==> src/rtl/merge_avlstrm.sv <==
// merge_avlstrm: packet-atomic round-robin 2:1 Avalon-ST merge with a 2-entry output skid buffer
// Input readies depend only on registered occupancy, never combinationally on out_ready.
module merge_avlstrm #(
   parameter int DATA_WIDTH  = 512,
   parameter int EMPTY_WIDTH = 6
) (
   input  logic                   Clk,
   input  logic                   Rst,
   input  logic [DATA_WIDTH-1:0]  in0_data,
   input  logic                   in0_valid,
   output logic                   in0_ready,
   input  logic                   in0_sop,
   input  logic                   in0_eop,
   input  logic [EMPTY_WIDTH-1:0] in0_empty,
   input  logic [DATA_WIDTH-1:0]  in1_data,
   input  logic                   in1_valid,
   output logic                   in1_ready,
   input  logic                   in1_sop,
   input  logic                   in1_eop,
   input  logic [EMPTY_WIDTH-1:0] in1_empty,
   output logic [DATA_WIDTH-1:0]  out_data,
   output logic                   out_valid,
   input  logic                   out_ready,
   output logic                   out_sop,
   output logic                   out_eop,
   output logic [EMPTY_WIDTH-1:0] out_empty,
   output logic [31:0]            stats_in_pkt0,
   output logic [31:0]            stats_in_pkt1,
   output logic [31:0]            stats_out_pkt,
   output logic [31:0]            stats_err
);
   localparam int W = DATA_WIDTH + EMPTY_WIDTH + 2;
   typedef enum logic [1:0] {IDLE, LOCK0, LOCK1} state_t;
   state_t         state_q, state_d;
   logic           last_q, last_d;
   logic [1:0]     cnt_q, cnt_d;
   logic [W-1:0]   e0_q, e0_d, e1_q, e1_d, beat;
   logic [31:0]    pkt0_q, pkt0_d, pkt1_q, pkt1_d, opkt_q, opkt_d, err_q, err_d;
   logic           idle, nf, grant0, grant1, drop0, drop1, fwd0, fwd1, push, pop;
   always_comb begin
      idle      = state_q == IDLE;
      nf        = cnt_q != 2'd2;
      grant1    = idle && in1_valid && in1_sop && !(in0_valid && in0_sop && last_q);
      grant0    = idle && in0_valid && in0_sop && !grant1;
      drop0     = idle && in0_valid && !in0_sop;
      drop1     = idle && in1_valid && !in1_sop;
      in0_ready = !Rst && (drop0 || ((grant0 || state_q == LOCK0) && nf));
      in1_ready = !Rst && (drop1 || ((grant1 || state_q == LOCK1) && nf));
      fwd0      = in0_valid && in0_ready && !drop0;
      fwd1      = in1_valid && in1_ready && !drop1;
      push      = fwd0 || fwd1;
      pop       = cnt_q != 2'd0 && out_ready;
      beat      = fwd1 ? {in1_data, in1_sop, in1_eop, in1_empty} : {in0_data, in0_sop, in0_eop, in0_empty};
      out_valid = cnt_q != 2'd0;
      {out_data, out_sop, out_eop, out_empty} = e0_q;
      state_d   = fwd0 ? (in0_eop ? IDLE : LOCK0) : fwd1 ? (in1_eop ? IDLE : LOCK1) : state_q;
      last_d    = (idle && push) ? fwd1 : last_q;
      cnt_d     = cnt_q + {1'b0, push} - {1'b0, pop};
      // Head advances on pop; the incoming beat lands in the first free slot after the pop.
      e0_d      = (pop && cnt_q == 2'd2) ? e1_q :
                  (push && (cnt_q == 2'd0 || (pop && cnt_q == 2'd1))) ? beat : e0_q;
      e1_d      = (push && ((cnt_q == 2'd1 && !pop) || (cnt_q == 2'd2 && pop))) ? beat : e1_q;
      pkt0_d    = pkt0_q + {31'b0, fwd0 && in0_eop};
      pkt1_d    = pkt1_q + {31'b0, fwd1 && in1_eop};
      opkt_d    = opkt_q + {31'b0, pop && out_eop};
      err_d     = err_q + {31'b0, drop0} + {31'b0, drop1};
   end
   always_ff @(posedge Clk) begin
      if (Rst) begin
         state_q <= IDLE;
         last_q  <= 1'b1;
         cnt_q   <= 2'd0;
         e0_q    <= '0;
         e1_q    <= '0;
         pkt0_q  <= '0;
         pkt1_q  <= '0;
         opkt_q  <= '0;
         err_q   <= '0;
      end else begin
         state_q <= state_d;
         last_q  <= last_d;
         cnt_q   <= cnt_d;
         e0_q    <= e0_d;
         e1_q    <= e1_d;
         pkt0_q  <= pkt0_d;
         pkt1_q  <= pkt1_d;
         opkt_q  <= opkt_d;
         err_q   <= err_d;
      end
   end
   assign stats_in_pkt0 = pkt0_q;
   assign stats_in_pkt1 = pkt1_q;
   assign stats_out_pkt = opkt_q;
   assign stats_err     = err_q;
endmodule

==> config.mk <==
export PLATFORM = ihp-sg13g2
export DESIGN_NAME = merge_avlstrm
export DESIGN_NICKNAME = d
export VERILOG_FILES = /design/src/rtl/merge_avlstrm.sv
export SDC_FILE = /design/constraint.sdc
export NUM_CORES = 2
export LEC_CHECK = 0
export BUFFER_PORTS_ARGS = -buffer_cell sg13g2_buf_2
export CAP_MARGIN = 20
export CORE_MARGIN = 25
export CORE_UTILIZATION = 40
export CTS_CLUSTER_SIZE = 5
export DETAILED_ROUTE_END_ITERATION = 12
export GPL_TIMING_DRIVEN = 0
export SLEW_MARGIN = 20
export SYNTH_ARGS = -nofsm -noshare
export SYNTH_HDL_FRONTEND = slang
export SYNTH_SLANG_ARGS = --single-unit
==> constraint.sdc <==
create_clock -name Clk -period 4 [get_ports Clk]
set_input_delay 0.4 -clock Clk [delete_from_list [all_inputs] [get_ports Clk]]
set_output_delay 0.4 -clock Clk [all_outputs]
set_load 0.005 [all_outputs]
; ---- Yosys cells after proc, flatten, opt, wreduce, memory -nomap -nowiden
; Index checks and enable logic that the tools add are counted.
[word_totals]
register_bits = 1173
latchBits = 0
mem_bits_rw = 0
romBits = 0
input_bits = 1045
out_inout_bits = 651
word_cells = 76
mem_count = 0
[classes]
add_sub_neg = 7
multipliers = 0
div_mod_pow = 0
magnitude_cmp = 0
n_eq_ne = 5
n_shift = 0
mux = 7
n_bitwise = 0
n_reduce_logical = 48
[ops]
columns = cell, n
row1 = two-way mux 520 bit, 3
row2 = adder 32 x 1 -> 32 bit, 5
row3 = logical AND 1 bit, 28
row4 = zero test 1 bit, 8
row5 = logical OR 1 bit, 7
row6 = two-way mux 2 bit, 3
row7 = nonzero test 2 bit, 3
row8 = "== test 2 x 1 -> 1 bit, second input constant", 2
row9 = "== test 2 bit, second input constant", 2
row10 = zero test 2 bit, 2
row11 = adder 2 x 1 -> 2 bit, 1
row12 = "!= test 2 bit, second input constant", 1
row13 = subtractor 2 x 1 -> 2 bit, 1
row14 = two-way mux 1 bit, 1

; ---- Logic depth before layout (Yosys ltp)
[depth]
depth_word = 16
depth_mapped = 13
mapped_depth_nobuf = 6

; ---- Worst setup path after synthesis
; No wires, ideal clock.
[synth_path]
path_kind = input port to flip-flop
from = input port in0_sop
to = register e0_q[152]
setup_time_ns = 0.118
arrival_time_ns = 1.583
required_time_ns = 3.882
path_slack_ns = 2.299
stages = 13
n_path_buf = 7
cell_sequence = buf_8 > and2_1 > a221oi_1 > buf_2 > a22oi_1 > buf_4 > o21ai_1 > a21oi_2 > buf_4 > buf_16 > buf_16 > buf_16 > mux2_1
[synth_between]
elab_chain_len = 15
word_cells_on_any_way = 28
cone_classes = 3 x mux / 25 x reduce/logical
[synth_rtl]
columns = element, line_no
row1 = start: declaration, 12  ; input logic in0_sop,
row2 = logical AND 1 bit (2 in series), 43  ; grant1 = idle && in1_valid && in1_sop && !(in0_valid && in0_sop && last_q);
row3 = zero test 1 bit, 43
row4 = logical AND 1 bit, 43
row5 = zero test 1 bit, 44  ; grant0 = idle && in0_valid && in0_sop && !grant1;
row6 = logical AND 1 bit, 44
row7 = logical OR 1 bit, 47  ; in0_ready = !Rst && (drop0 || ((grant0 || state_q == LOCK0) && nf));
row8 = logical AND 1 bit, 47
row9 = logical OR 1 bit, 47
row10 = logical AND 1 bit, 47
row11 = logical AND 1 bit (2 in series), 49  ; fwd0 = in0_valid && in0_ready && !drop0;
row12 = logical OR 1 bit, 51  ; push = fwd0 || fwd1;
row13 = logical AND 1 bit, 61  ; (push && (cnt_q == 2'd0 || (pop && cnt_q == 2'd1))) ? beat : e0_q;
row14 = nonzero test 2 bit (no line), --
row15 = end signal: assignment, 73  ; e0_q <= '0;
row16 = end signal: assignment, 83  ; e0_q <= e0_d;
row17 = end: declaration, 37  ; logic [W-1:0] e0_q, e0_d, e1_q, e1_d, beat;
; Parallel ways exist; a longest one is shown, timed or not. The select of a mux whose other input is x is not followed.
; A chain may end at the register's enable or synchronous reset.

; ---- Worst setup path after layout
[layout_path]
from = input port Rst
to = output port in0_ready
[layout_between]
elab_chain_len = 2
[layout_rtl]
columns = element, line_no
row1 = start: declaration, 8  ; input logic Rst,
row2 = zero test 1 bit, 47
row3 = logical AND 1 bit, 47
row4 = end: declaration, 11  ; output logic in0_ready,
; Every way passes these cells.

==> impl_metrics.tcl <==
set metrics [dict create \
    drv_cap 0 \
    finalSetupViolCount 0 \
    row_count 150 \
    start_kind "primary input" \
    fp.dieH_um 618.7 \
    grt_first_pass_wirelength_mm 671.8 \
    critical_path.most_common_cell "buf_1" \
    hp-start "in0_sop" \
    end_kind "primary output" \
    worst_pin_slew_ns 0.6171 \
    globalplace.congestion 0.6752 \
    area_delta_synth_final_pct 33.92 \
    synth-simple-area-share_pct 30.29 \
    synth-seq-area-share_pct 44.42 \
    violations "max-fanout violations" \
    grt_overflow 0 \
    grt_max_degree 17 \
    drc 0 \
    final_hold_viol_count 0 \
    worst-path-buf-inv 9 \
    report.final.slew_viol_count 0 \
    p_per_area_nw_per_um2 222.8 \
    worstPathRequired_ns 3.60 \
    die_w_um 618.7 \
    postCtsSetupRepairBufs 0 \
    synthFlopType "dfrbpq_1" \
    drt-initial-drc-count 6492 \
    clk_pin_slew_ns 0.02 \
    rsz0062_at_grt "false" \
    min_period_over_period_pct 83.32 \
    synth_cell_types 34 \
    crit_family "buffers and inverters" \
    fin_skew_ns 0.01285 \
    setup_tns_ns 0 \
    reg2regPathDepth 15 \
    cts_htree_levels 6 \
    num-fill-cells 17970 \
    synth_cells 7766 \
    drt_wl_total_mm 504.2 \
    drt_first_pass_iters 5 \
    metal4RoutedLength_mm 39.31 \
    hold_buffers 0 \
    metal3_length_mm 233.6 \
    synth_xor_area_share_pct 1.335 \
    vias 73850 \
    ir_worst_vdd_v 0.004637 \
    fin_cells 11620 \
    cts_root_buffer "buf_16" \
    synthMuxAreaShare_pct 14.58 \
    r2r_end "e0_q[239]$_SDFFE_PP0P_" \
    num_tap_cells 0 \
    fin_hold_ws_ns 0.2132 \
    cp.depth 10 \
    cpPeakStageDelay_ns 0.44 \
    start_util_pct 40.18 \
    whs_path_depth 3 \
    ys_ff_latch 1173 \
    dieArea_um2 382800 \
    critical_path_class "in2out" \
    first_global_vias 72240 \
    cts.sinks 1173 \
    syn_avg_cell_area_um2 16.66 \
    io_pins 1696 \
    synth_compound_area_share_pct 0.3085 \
    antenna_found_initial 13 \
    relSlewSlack_pct 75.39 \
    avgViaCountPerCell 6.355 \
    fanout_violations 1 \
    clkLatencyLatePin_ns 0.45 \
    timing.final.crit_period_ns 3.333 \
    core-area_um2 322000 \
    numCtsBuffers 316 \
    grt_use_total_pct 16.22 \
    syn_area_um2 129400 \
    cts_buffer_depth 4 \
    post-route-cell-area_um2 173300 \
    cts_resized 0 \
    port_buffers 1690 \
    hpwl_mm 423.7 \
    synth_comb_area_leader "simple AND/OR/NAND/NOR gates" \
    ant_nets 0 \
    placed_cells 11280 \
    worstPathArrival_ns 2.93 \
    reg2reg_setup_slack_ns 1.32 \
    power.leakage_nw 10480 \
    hold_path.class "in2reg" \
    place_area_um2 157900 \
    startpoint "Rst" \
    total_power_mw 38.60 \
    wl_per_cell_um 43.39 \
    cp_max_fo 8 \
    wirelength_metal2_mm 228.1 \
    r2r_start "cnt_q[1]$_SDFF_PP0_" \
    fmax_mhz 300.0 \
    yosysWarningCount 1 \
    cp_cell_sequence "buf_4, buf_1, buf_2, buf_1, buf_1, buf_1, buf_1, buf_1, a21oi_1, buf_2" \
    cts_tree "built" \
    holdPathEnd "e1_q[7]$_SDFFE_PP0P_" \
    status "finished, violations left" \
    critical_path.slowest_cell "buf_1" \
    drive_gt1_share_pct 22.23 \
    finalNetCount 12640 \
]
[worst min-delay path: cells and delay by family]
family          cells  cell delay [ns]
simple gates        1             0.05
compound gates      1             0.11
buf+inv             1             0.07
[cells by family (layout without fill, tap and decap cells)]
group	count (synthesis)	after routing
compound gates	39	39
xor+xnor	119	119
buf+inv	867	3547
flops	1173	1173
mux	1040	1040
other cells	1	1176
simple gates	4527	4527
[per-layer routing]
layer | part of all wire, % | GRT usage [%]
Metal3 | 46 | 27.33
Metal5 | 0.63 | 0.2305
Metal2 | 45 | 36.33
Metal4 | 7.8 | 1.900
[synthesized netlist by cell type, types with 4 or more instances]
| cell | number | share of area [%] |
|---|---|---|
| a21oi_1 | 15 | 0.11 |
| a221oi_1 | 5 | 0.056 |
| and2_1 | 19 | 0.13 |
| and3_1 | 17 | 0.17 |
| and4_1 | 14 | 0.16 |
| buf_1 | 292 | 1.6 |
| buf_16 | 34 | 1.2 |
| buf_2 | 175 | 1.2 |
| buf_4 | 178 | 2.0 |
| buf_8 | 158 | 2.9 |
| dfrbpq_1 | 1173 | 44 |
| inv_1 | 29 | 0.12 |
| mux2_1 | 1040 | 15 |
| nand2_1 | 36 | 0.20 |
| nand2b_1 | 4 | 0.028 |
| nand3_1 | 44 | 0.31 |
| nand3b_1 | 7 | 0.069 |
| nand4_1 | 29 | 0.24 |
| nor2_1 | 1704 | 9.6 |
| nor2b_1 | 529 | 3.7 |
| nor3_1 | 1580 | 11 |
| nor4_1 | 527 | 4.4 |
| nor4_2 | 5 | 0.084 |
| o21ai_1 | 14 | 0.098 |
| or2_1 | 4 | 0.028 |
| or3_1 | 5 | 0.049 |
| xnor2_1 | 56 | 0.63 |
| xor2_1 | 63 | 0.71 |
[metrics by stage]
stage / worst slack (ns) / util [%]
2_1_floorplan: 2.299 / -
3_3_place_gp: 1.081 / 47.59
4_1_cts: 0.4836 / 53.81
6_report: 0.6671 / 53.81
5_1_grt: 0.3647 / 53.81
3_5_place_dp: 0.4884 / 49.06
[layout by cell type (no fill, tap or decap), drive strengths merged]
| cell type | instances |
|---|---|
| and4 | 14 |
| nor2b | 529 |
| and2 | 19 |
| a21o | 3 |
| nand2 | 36 |
| or3 | 5 |
| mux2 | 1040 |
| nand3b | 7 |
| o21ai | 14 |
| nor4 | 532 |
| nand3 | 44 |
| a21oi | 16 |
| nor2 | 1704 |
| xor2 | 63 |
| tiehi | 1173 |
| inv | 31 |
| nand4 | 29 |
| nor3 | 1583 |
| antennanp | 3 |
| a22oi | 1 |
| or2 | 4 |
| a221oi | 5 |
| dfrbpq | 1173 |
| and3 | 17 |
| nand2b | 4 |
| buf | 3516 |
| xnor2 | 56 |
[cell type report]
cell class	count	area, um^2	area share, %
flip-flops and latches	1173	57460	33.17
diodes	3	16.33	0.009425
multi-input cells	5725	60180	34.74
repair buffers	2342	20060	11.58
clock inverters	1	7.258	0.004189
clock buffers	337	15290	8.823
tie cells	1173	8513	4.914
plain buffers	837	11560	6.672
inverters	30	165.1	0.09530
[sequential cells by signal, summed over array words and instances, names as in the netlist]
signal / count
stats_in_pkt1: 32
e1_q: 520
stats_err: 32
state_q: 2
stats_in_pkt0: 32
e0_q: 520
last_q: 1
cnt_q: 2
stats_out_pkt: 32
[power breakdown]
part / switching, mW / total (mW) / internal (mW)
sequential: 0.268 / 17.0 / 16.8
clock: 5.01 / 17.2 / 12.2
combinational: 2.13 / 4.33 / 2.19
[worst max path at each step]
stage                                         to  slack (ns)
after floorplan           e0_q[152]$_SDFFE_PP0P_        2.30
after global placement                 in0_ready        1.08
after detailed placement               in0_ready        0.49
after CTS                              in0_ready        0.48
after global routing                   in0_ready        0.36
final                                  in0_ready        0.67
Power figures use the tool's default switching activity.
